$ cat src/rtl/hazard_scoreboard.sv
// hazard_scoreboard: per-register pending-write scoreboard with forwarding selects for an in-order multi-lane issue stage.
// Optional build macro HAZARD_SB_STALL_CNT_EN adds the saturating o_stall_cycles counter.
`default_nettype none

module hazard_scoreboard #(
  parameter int AWIDTH  = 5,
  parameter int LANES   = 2,
  parameter int MAX_LAT = 3,
  localparam int NREGS  = 2 ** AWIDTH,
  localparam int LANE_W = (LANES > 1) ? $clog2(LANES) : 1,
  localparam int LAT_W  = $clog2(MAX_LAT + 1)
) (
  input  logic                           i_clk,
  input  logic                           i_rst_n,
  input  logic                           i_flush,
  input  logic [LANES-1:0]               i_issue_valid,
  input  logic [LANES-1:0]               i_issue_regwrite,
  input  logic [LANES*AWIDTH-1:0]        i_issue_rd,
  input  logic [LANES*LAT_W-1:0]         i_issue_lat,
  input  logic [LANES*2*AWIDTH-1:0]      i_src_addr,
`ifdef HAZARD_SB_STALL_CNT_EN
  output logic [31:0]                    o_stall_cycles,
`endif
  output logic [LANES-1:0]               o_ack,
  output logic                           o_stall,
  output logic [LANES*2*2-1:0]           o_fwd_sel,
  output logic [LANES*2*LANE_W-1:0]      o_fwd_lane
);

  typedef enum logic [1:0] {
    ST_REG   = 2'd0,
    ST_WAIT  = 2'd1,
    ST_EXMEM = 2'd2,
    ST_MEMWB = 2'd3
  } state_t;

  state_t            st_q   [NREGS];
  state_t            st_d   [NREGS];
  logic [LAT_W-1:0]  cnt_q  [NREGS];
  logic [LAT_W-1:0]  cnt_d  [NREGS];
  logic [LANE_W-1:0] lane_q [NREGS];
  logic [LANE_W-1:0] lane_d [NREGS];

  logic [LANES-1:0]          ack;
  logic                      stall;
  logic [LANES*4-1:0]        sel;
  logic [LANES*2*LANE_W-1:0] flane;

  logic              blocked;
  logic              rdy;
  logic [AWIDTH-1:0] addr;
  logic [1:0]        tsel  [2];
  logic [LANE_W-1:0] tlane [2];

  // Issue side: lanes are resolved in order so a lower lane's ack is known
  // before a higher lane checks it for an intra-bundle RAW.
  always_comb begin
    blocked  = i_flush;
    ack      = '0;
    sel      = '0;
    flane    = '0;
    rdy      = 1'b0;
    addr     = '0;
    tsel[0]  = 2'd0;
    tsel[1]  = 2'd0;
    tlane[0] = '0;
    tlane[1] = '0;
    for (int k = 0; k < LANES; k++) begin
      rdy = 1'b1;
      for (int s = 0; s < 2; s++) begin
        addr     = i_src_addr[(2*k+s)*AWIDTH +: AWIDTH];
        tsel[s]  = 2'd0;
        tlane[s] = '0;
        if (addr != '0) begin
          if (st_q[addr] == ST_WAIT) rdy = 1'b0;
          for (int j = 0; j < LANES; j++) begin
            if (j < k && ack[j] && i_issue_regwrite[j] &&
                i_issue_rd[j*AWIDTH +: AWIDTH] == addr)
              rdy = 1'b0;
          end
          case (st_q[addr])
            ST_EXMEM: begin tsel[s] = 2'd1; tlane[s] = lane_q[addr]; end
            ST_MEMWB: begin tsel[s] = 2'd2; tlane[s] = lane_q[addr]; end
            default:  ;
          endcase
        end
      end
      ack[k] = i_issue_valid[k] & ~blocked & rdy;
      if (ack[k]) begin
        for (int s = 0; s < 2; s++) begin
          sel[(2*k+s)*2 +: 2]           = tsel[s];
          flane[(2*k+s)*LANE_W +: LANE_W] = tlane[s];
        end
      end
      blocked = blocked | (i_issue_valid[k] & ~ack[k]);
    end
    stall = ~i_flush & (|(i_issue_valid & ~ack));
  end

  assign o_ack      = i_rst_n ? ack : i_issue_valid;
  assign o_stall    = i_rst_n & stall;
  assign o_fwd_sel  = i_rst_n ? sel : '0;
  assign o_fwd_lane = i_rst_n ? flane : '0;

  int unsigned lv;

  always_comb begin
    st_d   = st_q;
    cnt_d  = cnt_q;
    lane_d = lane_q;
    lv     = 0;
    for (int r = 0; r < NREGS; r++) begin
      case (st_q[r])
        ST_WAIT: begin
          if (i_flush) begin
            st_d[r]  = ST_REG;
            cnt_d[r] = '0;
          end else if (cnt_q[r] > LAT_W'(1)) begin
            cnt_d[r] = cnt_q[r] - LAT_W'(1);
          end else begin
            st_d[r]  = ST_EXMEM;
            cnt_d[r] = '0;
          end
        end
        ST_EXMEM: st_d[r] = ST_MEMWB;
        ST_MEMWB: st_d[r] = ST_REG;
        default:  ;
      endcase
    end
    // Ascending lane order lets the highest accepted lane win a shared rd.
    for (int k = 0; k < LANES; k++) begin
      if (ack[k] && i_issue_regwrite[k] && i_issue_rd[k*AWIDTH +: AWIDTH] != '0) begin
        lv = int'(i_issue_lat[k*LAT_W +: LAT_W]);
        if (lv == 0) lv = 1;
        else if (lv > MAX_LAT) lv = MAX_LAT;
        if (lv == 1) begin
          st_d[i_issue_rd[k*AWIDTH +: AWIDTH]]  = ST_EXMEM;
          cnt_d[i_issue_rd[k*AWIDTH +: AWIDTH]] = '0;
        end else begin
          st_d[i_issue_rd[k*AWIDTH +: AWIDTH]]  = ST_WAIT;
          cnt_d[i_issue_rd[k*AWIDTH +: AWIDTH]] = LAT_W'(lv - 1);
        end
        lane_d[i_issue_rd[k*AWIDTH +: AWIDTH]] = LANE_W'(k);
      end
    end
    st_d[0]   = ST_REG;
    cnt_d[0]  = '0;
    lane_d[0] = '0;
  end

  always_ff @(posedge i_clk or negedge i_rst_n) begin
    if (!i_rst_n) begin
      st_q   <= '{default: ST_REG};
      cnt_q  <= '{default: '0};
      lane_q <= '{default: '0};
    end else begin
      st_q   <= st_d;
      cnt_q  <= cnt_d;
      lane_q <= lane_d;
    end
  end

`ifdef HAZARD_SB_STALL_CNT_EN
  always_ff @(posedge i_clk or negedge i_rst_n) begin
    if (!i_rst_n) begin
      o_stall_cycles <= '0;
    end else if (o_stall && o_stall_cycles != 32'hFFFF_FFFF) begin
      o_stall_cycles <= o_stall_cycles + 32'd1;
    end
  end
`endif

endmodule

`default_nettype wire

$ cat config.mk
export PLATFORM = ihp-sg13g2
export DESIGN_NAME = hazard_scoreboard
export DESIGN_NICKNAME = d
export VERILOG_FILES = /design/src/rtl/hazard_scoreboard.sv
export SDC_FILE = /design/constraint.sdc
export NUM_CORES = 1
export LEC_CHECK = 0
export ABC_AREA = 1
export BUFFER_PORTS_ARGS = -buffer_cell sg13g2_buf_2
export CAP_MARGIN = 10
export CORE_MARGIN = 20
export CORE_UTILIZATION = 55
export DETAILED_ROUTE_END_ITERATION = 10
export PLACE_DENSITY = 0.76
export REMOVE_ABC_BUFFERS = 1
export SYNTH_ARGS = -nofsm -noshare
export SYNTH_HDL_FRONTEND = slang
export SYNTH_SLANG_ARGS = --single-unit
$ cat constraint.sdc
create_clock -name i_clk -period 2.8 [get_ports i_clk]
set_input_delay 0.7 -clock i_clk [delete_from_list [all_inputs] [get_ports i_clk]]
set_output_delay 0.7 -clock i_clk [all_outputs]
set_load 0.01 [all_outputs]
==> results of run 1 <==
==> metal layers <==
layer | vias up | track usage (%)
Metal1 | 7986 | -
Metal2 | 7980 | 36.7
Metal3 | 1396 | 23.2
Metal4 | 64 | 3.42
Metal5 | - | 0.143
==> placed cells by master, fill, tap and decap left out, types with 6 or more instances in the layout <==
cell and n:
nor2b_2 8, a21o_1 21, dfrbpq_1 155, nand2_1 365
o21ai_1 341, buf_4 47, nor2b_1 32, nand4_1 14
nand2b_1 11, inv_4 8, buf_2 90, nand2_2 61
nor3_1 16, inv_1 189, nor4_1 18, nand3_1 162
nor2_1 168, nor3_2 11, buf_8 92, nand3b_1 19
nor2_2 56, inv_2 38, inv_8 7, buf_16 26
a22oi_1 27, a21oi_2 15, a21oi_1 216, buf_1 312
a221oi_1 6
==> cells by family after synthesis <==
| kind of cell | count (synthesis) |
|---|---|
| AND/OR/NAND/NOR | 953 |
| AO/OA/AOI/OAI | 626 |
| buffers and inverters | 456 |
| flip-flops | 155 |
| XOR/XNOR | 2 |
==> power by group through the flow <==
stage | combinational, mW | sequential (mW) | clock (mW)
floorplan | 1.52 | 4.11 | 0
global placement | 2.28 | 4.32 | 0
detailed placement | 2.36 | 4.33 | 0
CTS | 2.49 | 4.31 | 2.52
global route | 2.86 | 4.37 | 2.64
finish | 2.62 | 4.33 | 2.54
==> final timing paths <==
kind,start,to,slack [ns],cells past startpoint
setup / recovery,i_src_addr[7],o_fwd_lane[3],-0.33,23
hold / removal,lane_q[20]$_DFF_PN0_,lane_q[20]$_DFF_PN0_,0.34,1
setup reg to reg,st_q[41]$_DFF_PN0_,st_q[27]$_DFF_PN0_,0.22,28
hold reg to reg,lane_q[20]$_DFF_PN0_,lane_q[20]$_DFF_PN0_,0.34,1
max in group asynchronous,i_rst_n,st_q[38]$_DFF_PN0_,0.95,6
min in group asynchronous,i_rst_n,cnt_q[16]$_DFF_PN0_,0.60,1
==> Yosys cell counts <==
cell type and count:
nand2_2 41, inv_4 6, inv_8 4, buf_2 67, buf_8 26, a221oi_1 6, buf_1 78, nand3_1 162
nor3_2 6, nand4_1 14, buf_16 4, dfrbpq_1 155, nor2_2 34, inv_1 192, a21oi_1 231, or2_1 1
o21ai_1 341, nand2_1 385, nor4_1 18, nor2_1 190, inv_2 35, nor2b_2 5, a22oi_1 27, buf_4 44
a21o_1 21, xnor2_1 2, nand3b_1 19, and2_1 5, nor3_1 21, and3_1 4, nor2b_1 35, nand2b_1 13
==> layout make-up <==
type | instances | area, um2
Inverter | 237 | 1490
Clock inverter | 5 | 27.2
Timing Repair Buffer | 518 | 5610
Fill cell | 2307 | 15100
Clock buffer | 49 | 1500
Multi-Input combinational cell | 1581 | 14100
Sequential cell | 155 | 7590
==> state kept, by name, indices dropped and copies added, names as in the netlist <==
register and count:
cnt_q 62, lane_q 31, st_q 62
==> what timing repair did <==
| item | 4_1_cts | 5_1_grt |
|---|---|---|
| pin swaps | 50 | 30 |
| setup endpoints to repair | 14 | 169 |
| setup buffers | 61 | 17 |
| resized for setup | 113 | 50 |
==> through the flow <==
| stage | util (%) | setup WS (ns) | TNS [ns] | total power, mW |
|---|---|---|---|---|
| floorplan | - | 0.0457 | 0 | 5.63 |
| global placement | 60.3 | -0.365 | -3.62 | 6.60 |
| detailed placement | 60.3 | -0.410 | -6.31 | 6.68 |
| CTS | 66.2 | -0.248 | -15.52 | 9.32 |
| global route | 66.8 | -0.419 | -4.41 | 9.87 |
| finish | 66.8 | -0.331 | -2.96 | 9.49 |
==> impl_metrics.csv, run 1 <==
group,metric,value,unit
clock_network,cts_hold_buf,0,
yosys,yosysSeqAreaShare,29.8,%
floorplan,io_pins,56,
critical_path,crit_chain,"buf_16, inv_8, buf_2, nand2_1, a21oi_2, a21oi_1, nand2_1, nand2_1, nand2_2, nand2_2, nor2_2, nor2b_2, nand2_2, buf_2, nor2b_2, nand2b_1, a21oi_2, or2_1, nand2b_2, buf_8, nor2_2, and3_1, buf_2",
clock_network,cts_tree,"done",
timing,rsz0062_at_grt,"yes",
yosys,syn_area,0.0254,mm2
final_layout,drive_gt1_share,18.1,%
pwr,seqPwrFrac,45.7,%
drt,drtIter0Drc,1830,
floorplan,placementRows,56,
clock_network,clock_latency,0.40,ns
drt,drt-total-wl,77700,um
floorplan,fp.dieH,255,um
drt,routed.top_layer,"Metal5",
timing,relSlewSlack,78.5,%
run_status,run_status,"finished with violations",
critical_path,start_kind,"input port",
yosys,synth_compound_area_share,22.9,%
timing,finClkSkew,0.0344,ns
drt,drtAntennaViolNets,0,
critical_path,endpoint_kind,"primary output",
grt,antenna_found_initial,0,
grt,grt-ovfl-total,0,
drt,route.detailed.drc,0,
floorplan,initial_core_util,56.0,%
final_layout,final-instance-count-excl-fill,2545,
pwr,swShare,31.3,%
run_status,violations,"max-fanout violations, negative setup slack",
floorplan,die_w,255,um
yosys,synth_warnings,1,
timing,worst_pin_slew,0.538,ns
yosys,synth.largest_area_cell,"dfrbpq_1",
timing,finalWorstPathRequiredPeriod,3.13,ns
drt,wl_metal4,11600,um
final_layout,stdcell_area,0.0303,mm2
pwr,p_leak,1160,nW
timing,drv_fanout,1,
critical_path,critPathMaxFanout,8,
pwr,power_frac_comb,27.6,%
pwr,power.density,313,mW/mm2
pwr,p_sw,2.97,mW
drt,avgViaCountPerCell,6.85,
critical_path,cp.arrival,2.43,ns
floorplan,design.core.area,0.0454,mm2
yosys,synth_top_area_share,29.8,%
clock_network,clkSlewWorstSetupHoldPaths,0.03,ns
clock_network,cts_buffers,49,
drt,num_vias,17426,
yosys,synth.ff_latch_count,155,
clock_network,clock_path_buffers,3,
final_layout,fin_nets,2583,
drt,wirelength_metal2,32900,um
grt,grt_pass1_wl,115000,um
timing,period_share,112,%
yosys,yosysUniqueCellTypes,32,
critical_path,cp.required,2.10,ns
critical_path,cp_slowest_cell,"or2_1",
final_layout,n_antenna_cell,0,
timing,final_max_slew_viol_count,0,
clock_network,cts-root-buf,"buf_8",
critical_path,critical_path_buf_inv_count,6,
critical_path,cpLargestDelayFamily,"simple AND/OR/NAND/NOR gates",
critical_path,worstSetupPathType,"in -> out",
yosys,syn_avg_cell_area,11.6,um2
drt,routedWlPerCell,30.5,um
placed_design,place.port_buffers,55,
yosys,yosys.area_share.xor_xnor,0.114,%
final_layout,area_growth_syn_to_layout,19.2,%
pwr,power.clock.fraction,26.7,%
pwr,peakVddDrop,6.31,mV
min_path,hold_path_class,"reg -> reg",
placed_design,gp_congestion,0.654,
drt,routed-wl-metal3,32400,um
drt,firstDrtPassIters,5,
yosys,synth.area.mux_share,0,%
floorplan,dieArea,0.0651,mm2
pwr,intPower,6.52,mW
timing,setup_viol,14,
timing,whs,0.336,ns
flow_run,maxCapViolCount,0,
placed_design,place_area,0.0274,mm2
timing,hold_viol,0,
grt,grt_util_all_layers,15.4,%
placed_design,dp.cells,2439,
yosys,synth_simple_gate_area_share,31.2,%
timing,max_freq,0.319,GHz
clock_network,cts_max_level,5,
timing,finalWorstSetupSlack,-0.331,ns
yosys,synth_comb_area_leader,"simple AND/OR/NAND/NOR gates",
grt,grt_pass1_vias,15660,
yosys,syn_inst,2192,
grt,grt_max_degree,17,
floorplan,taps,0,
placed_design,hpwl,61500,um
yosys,synthTopCellsByArea,"dfrbpq_1 (30%), o21ai_1 (12%), nand2_1 (11%)",
clock_network,cts_num_sinks,155,
critical_path,slowest_delay,0.13,ns
(Power assumes the default switching activity.)
==> run 2, diff against run 1 <==
--- a/config.mk
+++ b/config.mk
@@ -11,7 +11,7 @@
 export CORE_MARGIN = 20
 export CORE_UTILIZATION = 55
 export DETAILED_ROUTE_END_ITERATION = 10
-export PLACE_DENSITY = 0.76
+export PLACE_DENSITY = 0.73
 export REMOVE_ABC_BUFFERS = 1
 export SYNTH_ARGS = -nofsm -noshare
 export SYNTH_HDL_FRONTEND = slang
==> constraint.sdc (replaced) <==
create_clock -name i_clk -period 2.89 [get_ports i_clk]
set_input_delay 0.7225 -clock i_clk [delete_from_list [all_inputs] [get_ports i_clk]]
set_output_delay 0.7225 -clock i_clk [all_outputs]
set_load 0.01 [all_outputs]
==> run 2 against run 1 <==
Net effect:
- the flow still finishes with violations (max-fanout violations, negative setup slack)
- cell area down 1.3%
- total power fell by 3.4%
- register-to-register slack is essentially flat
- clock power down 4%
- setup slack better by 0.084 ns
- worst hold slack improved by 0.0036 ns
- sequential share of layout area grew 0.33 points
- cell count fell by 1.5%
- sequential cell count did not move
- via count decreased by 2.7%
- wire length fell by 1.5%
- critical path type unchanged
==> impl_metrics.csv, run 2 (synthesized netlist as in run 1, its figures left out) <==
group,metric,value,unit
run_status,run_status,"finished with violations",
run_status,violations,"max-fanout violations, negative setup slack",
placed_design,hpwl,60300,um
flow_run,maxCapViolCount,0,
critical_path,cp.arrival,2.41,ns
floorplan,design.core.area,0.0454,mm2
drt,drt-total-wl,76500,um
critical_path,crit_chain,"buf_8, nor2_2, buf_8, o21ai_1, a21oi_1, nor2_2, nand2_1, nand3_1, nand2_2, nand2_2, nand2_2, buf_2, nor2b_2, nand2b_1, a21oi_2, or2_1, nand2b_2, nor2_2, inv_2, nor3_2, buf_2",
clock_network,cts_num_sinks,155,
drt,route.detailed.drc,0,
drt,drtIter0Drc,1531,
grt,grt_use_metal3,22.8,%
final_layout,fin_nets,2546,
final_layout,fillCellCount,2404,
pwr,power,9.17,mW
grt,grt_pass1_wl,113000,um
critical_path,critical_path_buf_inv_count,5,
timing,worst_pin_slew,0.487,ns
pwr,peakVddDrop,9.27,mV
final_layout,reg_top3,"cnt_q: 62 flops, st_q: 62 flops, lane_q: 31 flops",
min_path,holdPathEnd,"lane_q[20]$_DFF_PN0_",
drt,firstDrtPassIters,5,
final_layout,layout_commonest_cell,"nand2_1",
final_layout,final_cell_mix,"nand2_1 (350), o21ai_1 (341), buf_1 (295)",
grt,grt_max_degree,17,
grt,grt_util_all_layers,15.2,%
grt,antenna_found_initial,0,
clock_network,clkSlewWorstSetupHoldPaths,0.03,ns
min_path,hold_path_class,"reg -> reg",
floorplan,fp.dieH,255,um
placed_design,gp_congestion,0.633,
clock_network,cts_buffers,49,
final_layout,area_growth_syn_to_layout,17.6,%
drt,num_vias,16956,
final_layout,drive_gt1_share,17.8,%
timing,hold_viol,0,
critical_path,cpLargestDelayFamily,"simple AND/OR/NAND/NOR gates",
critical_path,critPathMaxFanout,8,
critical_path,rr_startpoint,"st_q[10]$_DFF_PN0_",
timing,relSlewSlack,80.6,%
drt,routedWlPerCell,30.5,um
min_path,min_from,"lane_q[20]$_DFF_PN0_",
critical_path,slowest_delay,0.14,ns
critical_path,worstReg2RegEnd,"st_q[43]$_DFF_PN0_",
placed_design,place.port_buffers,55,
timing,setup_viol,14,
floorplan,placementRows,56,
clock_network,clock_path_buffers,3,
floorplan,taps,0,
clock_network,cts-root-buf,"buf_8",
pwr,power.density,306,mW/mm2
timing,finalWorstPathRequiredPeriod,3.14,ns
timing,drv_fanout,1,
critical_path,endpoint_kind,"primary output",
drt,drtAntennaViolNets,0,
timing,timing.setup.tns,-1.91,ns
drt,avgViaCountPerCell,6.76,
floorplan,io_pins,56,
critical_path,start_kind,"input port",
grt,grt_pass1_vias,15620,
grt,grt-ovfl-total,0,
timing,finClkSkew,0.00760,ns
critical_path,ff2ff_path_depth,26,
critical_path,cp.required,2.17,ns
timing,max_freq,0.319,GHz
clock_network,cts_max_level,5,
critical_path,worstSetupPathType,"in -> out",
timing,period_share,109,%
floorplan,dieArea,0.0651,mm2
clock_network,cts_tree,"done",
grt,metal2_usage,35.6,%
timing,final_max_slew_viol_count,0,
clock_network,cts_hold_buf,0,
grt,grt_busiest_layer,"Metal2",
placed_design,pre_cts_ws,-0.433,ns
floorplan,die_w,255,um
grt,grt.metal4_usage,3.94,%
critical_path,cp_slowest_cell,"nand2b_2",
final_layout,n_antenna_cell,0,
timing,finalWorstSetupSlack,-0.246,ns
min_path,min_path_cells,1,
timing,whs,0.339,ns
critical_path,r2r_slack,0.23,ns
floorplan,initial_core_util,56.0,%
pwr,p_leak,1160,nW
timing,rsz0062_at_grt,"yes",
clock_network,clock_latency,0.38,ns
-- run 2: worst register-to-register path: cells and delay by family (launching register included) --
family                 cells  stage delay, ns
AND/OR/NAND/NOR           13            1.11
buffers and inverters     10            0.98
AO/OA/AOI/OAI              3            0.23
flip-flops                 1            0.23
-- run 2: area by class of cell --
| class | count | area, um2 | share of cell area, % |
|---|---|---|---|
| Timing Repair Buffer | 481 | 5140 | 17.2 |
| Clock inverter | 5 | 27.2 | 0.0909 |
| Clock buffer | 49 | 1500 | 5.03 |
| Multi-Input combinational cell | 1581 | 14100 | 47.3 |
| Inverter | 237 | 1520 | 5.06 |
| Sequential cell | 155 | 7590 | 25.4 |
-- run 2: where the power goes --
part / internal [mW] / switching (mW)
registers: 3.70 / 0.484
clock network: 1.65 / 0.806
logic: 0.963 / 1.56
total: 6.31 / 2.85
-- run 2: per-layer routing --
metal	wire length [um]	vias to the layer above	share of wire (%)
Metal2	32900	7693	43
Metal1	-	7919	-
Metal4	11200	58	15
Metal5	619	-	0.81
Metal3	31800	1286	42
-- run 2: worst max-delay path by stage --
| stage | to | startpoint | slack [ns] | cells after the start |
|---|---|---|---|---|
| floorplan | o_fwd_lane[2] | i_src_addr[5] | 0.09 | 19 |
| global placement | o_fwd_lane[2] | i_src_addr[7] | -0.36 | 24 |
| detailed placement | o_fwd_lane[2] | i_src_addr[7] | -0.43 | 24 |
| CTS | o_fwd_lane[2] | i_src_addr[2] | -0.20 | 22 |
| global route | o_fwd_lane[2] | i_src_addr[7] | -0.33 | 25 |
| finish | o_fwd_lane[2] | i_src_addr[0] | -0.25 | 21 |
-- run 2: through the flow --
| step | util [%] | instance area, um2 | cells |
|---|---|---|---|
| floorplan | - | 22800 | 1973 |
| global placement | 59.0 | 26800 | 2393 |
| detailed placement | 59.0 | 26800 | 2394 |
| CTS | 65.2 | 29600 | 2510 |
| global route | 65.9 | 29900 | 2508 |
| finish | 65.9 | 29900 | 2508 |
-- run 2: what timing repair did --
action | CTS | global route
pin swaps | 55 | 52
setup buffers | 72 | 17
cloned | 0 | 0
endpoints found under the setup margin | 14 | 169
gates resized for setup | 121 | 54
==> run 3, diff against run 2 <==
--- a/config.mk
+++ b/config.mk
@@ -10,9 +10,11 @@
 export CAP_MARGIN = 10
 export CORE_MARGIN = 20
 export CORE_UTILIZATION = 55
+export CTS_BUF_LIST = sg13g2_buf_4
 export DETAILED_ROUTE_END_ITERATION = 10
 export PLACE_DENSITY = 0.73
 export REMOVE_ABC_BUFFERS = 1
+export SLEW_MARGIN = 5
 export SYNTH_ARGS = -nofsm -noshare
 export SYNTH_HDL_FRONTEND = slang
 export SYNTH_SLANG_ARGS = --single-unit
==> run 3 against run 2 <==
Net effect:
- total power decreased by 14%
- the flow still finishes with violations (max-fanout violations, negative setup slack)
- sequential power about the same
- via count decreased by 0.23%
- register-to-register slack got worse by 0.03 ns
- utilization decreased by 1.7 points
- largest cell class unchanged
- critical path depth increased by 2
==> impl_metrics.csv, run 3 (synthesized netlist as in run 1, its figures left out) <==
group,metric,value,unit
run_status,run_status,"finished with violations",
run_status,violations,"max-fanout violations, negative setup slack",
clock_network,cts_hold_buf,0,
timing,hold_viol,0,
final_layout,n_antenna_cell,0,
drt,drtIter0Drc,1590,
grt,grt-ovfl-total,0,
floorplan,design.core.area,0.0454,mm2
clock_network,cts-root-buf,"buf_4",
timing,timing.setup.tns,-2.07,ns
floorplan,fp.dieH,255,um
critical_path,worstSetupPathType,"in -> out",
drt,wirelength_metal2,31900,um
pwr,power_frac_comb,31.5,%
floorplan,die_w,255,um
clock_network,cts_tree,"done",
floorplan,taps,0,
final_layout,reg_top3,"cnt_q: 62 flops, st_q: 62 flops, lane_q: 31 flops",
timing,finClkSkew,0.0158,ns
timing,final_max_slew_viol_count,0,
floorplan,placementRows,56,
final_layout,drive_gt1_share,17.6,%
timing,max_freq,0.318,GHz
timing,relSlewSlack,81.2,%
min_path,hold_path_class,"reg -> reg",
pwr,p_leak,1170,nW
timing,finalWorstPathRequiredPeriod,3.14,ns
timing,period_share,109,%
drt,drt-total-wl,75500,um
critical_path,start_kind,"input port",
grt,grt_pass1_wl,111000,um
clock_network,clkSlewWorstSetupHoldPaths,0.05,ns
placed_design,gp_congestion,0.633,
pwr,p_sw,2.63,mW
grt,antenna_found_initial,0,
placed_design,hpwl,60300,um
drt,wl_metal4,11200,um
final_layout,fin_nets,2540,
grt,grt_pass1_vias,15538,
timing,whs,0.345,ns
pwr,power.density,271,mW/mm2
pwr,seqPwrFrac,52.8,%
grt,grt_util_all_layers,15.0,%
drt,route.detailed.drc,0,
clock_network,clock_path_buffers,3,
critical_path,critPathMaxFanout,7,
clock_network,cts_buffers,49,
timing,rsz0062_at_grt,"yes",
timing,worst_pin_slew,0.471,ns
pwr,swShare,33.3,%
timing,finalWorstSetupSlack,-0.252,ns
clock_network,cts_num_sinks,155,
final_layout,final_cell_mix,"nand2_1 (353), o21ai_1 (341), buf_1 (293)",
final_layout,fillCellCount,2507,
critical_path,endpoint_kind,"primary output",
floorplan,initial_core_util,56.0,%
flow_run,maxCapViolCount,0,
grt,grt_max_degree,17,
floorplan,io_pins,56,
drt,num_vias,16917,
floorplan,dieArea,0.0651,mm2
final_layout,layout_commonest_cell,"nand2_1",
timing,drv_fanout,1,
clock_network,clock_latency,0.41,ns
pwr,intPower,5.28,mW
drt,drtAntennaViolNets,0,
timing,setup_viol,12,
critical_path,cp.required,2.17,ns
drt,routed-wl-metal3,31600,um
pwr,power.clock.fraction,15.7,%
drt,firstDrtPassIters,5,
clock_network,cts_max_level,5,
critical_path,cp.arrival,2.42,ns
drt,avgViaCountPerCell,6.76,
pwr,peakVddDrop,5.27,mV
placed_design,place.port_buffers,55,
final_layout,area_growth_syn_to_layout,14.5,%
drt,routedWlPerCell,30.2,um
==> run 3: stage by stage <==
step	power [mW]	cells	area (um2)	utilization, %	setup WS (ns)
2_1_floorplan	5.45	1973	22800	-	0.0907
3_3_place_gp	6.36	2393	26800	59.0	-0.363
3_5_place_dp	6.42	2394	26800	59.0	-0.433
4_1_cts	7.73	2501	28800	63.3	-0.206
5_1_grt	8.26	2502	29100	64.2	-0.304
6_report	7.91	2502	29100	64.2	-0.252
==> run 3: layer usage <==
metal	up-vias	share of wire, %	global-route usage (%)
Metal1	7904	-	-
Metal2	7722	42	34.9
Metal3	1230	42	22.7
Metal4	61	15	3.57
Metal5	-	1.1	0.360
==> run 3: power by group through the flow <==
stage	combinational, mW	sequential [mW]	clock, mW
after floorplan	1.47	3.98	0
after global placement	2.19	4.18	0
after detailed placement	2.25	4.18	0
after CTS	2.37	4.14	1.22
after global routing	2.73	4.21	1.32
final	2.49	4.17	1.24
==> run 3: cell type report <==
type	instances	area (um2)	area share, %
Sequential cell	155	7590	26.1
Multi-Input combinational cell	1581	14100	48.5
Clock buffer	49	711	2.44
Inverter	237	1510	5.17
Timing Repair Buffer	475	5160	17.7
Clock inverter	5	27.2	0.0934
==> run 3: worst paths after layout <==
path,cells past startpoint,endpoint,start,slack (ns)
max in group asynchronous,6,cnt_q[7]$_DFF_PN0_,i_rst_n,1.08
hold / removal,1,lane_q[20]$_DFF_PN0_,lane_q[20]$_DFF_PN0_,0.34
setup reg to reg,27,cnt_q[38]$_DFF_PN0_,st_q[8]$_DFF_PN0_,0.20
min in group asynchronous,2,st_q[51]$_DFF_PN0_,i_rst_n,0.72
hold reg to reg,1,lane_q[20]$_DFF_PN0_,lane_q[20]$_DFF_PN0_,0.34
setup / recovery,23,o_fwd_lane[2],i_src_addr[7],-0.25
==> run 3: worst max-delay path, cell delays in order <==
cell and delay (ns):
buf_16 0.06, inv_16 0.03, buf_8 0.08, nand2_1 0.05, nand3_1 0.11, nand2_2 0.07
nand2_2 0.05, nand2_2 0.03, nand3_1 0.10, nand2_2 0.07, nor2_2 0.04, nor2b_2 0.07
nand2_2 0.09, nand2_2 0.05, inv_2 0.04, nor3_2 0.08, nand2_2 0.06, or2_1 0.12
nand2b_2 0.14, nor2_2 0.11, inv_2 0.07, nor3_2 0.08, buf_2 0.11
==> run 3: timing repair <==
action,4_1_cts,5_1_grt
setup buffers,61,20
setup endpoints to repair,14,169
gates resized for setup,119,50
pin swaps,59,54
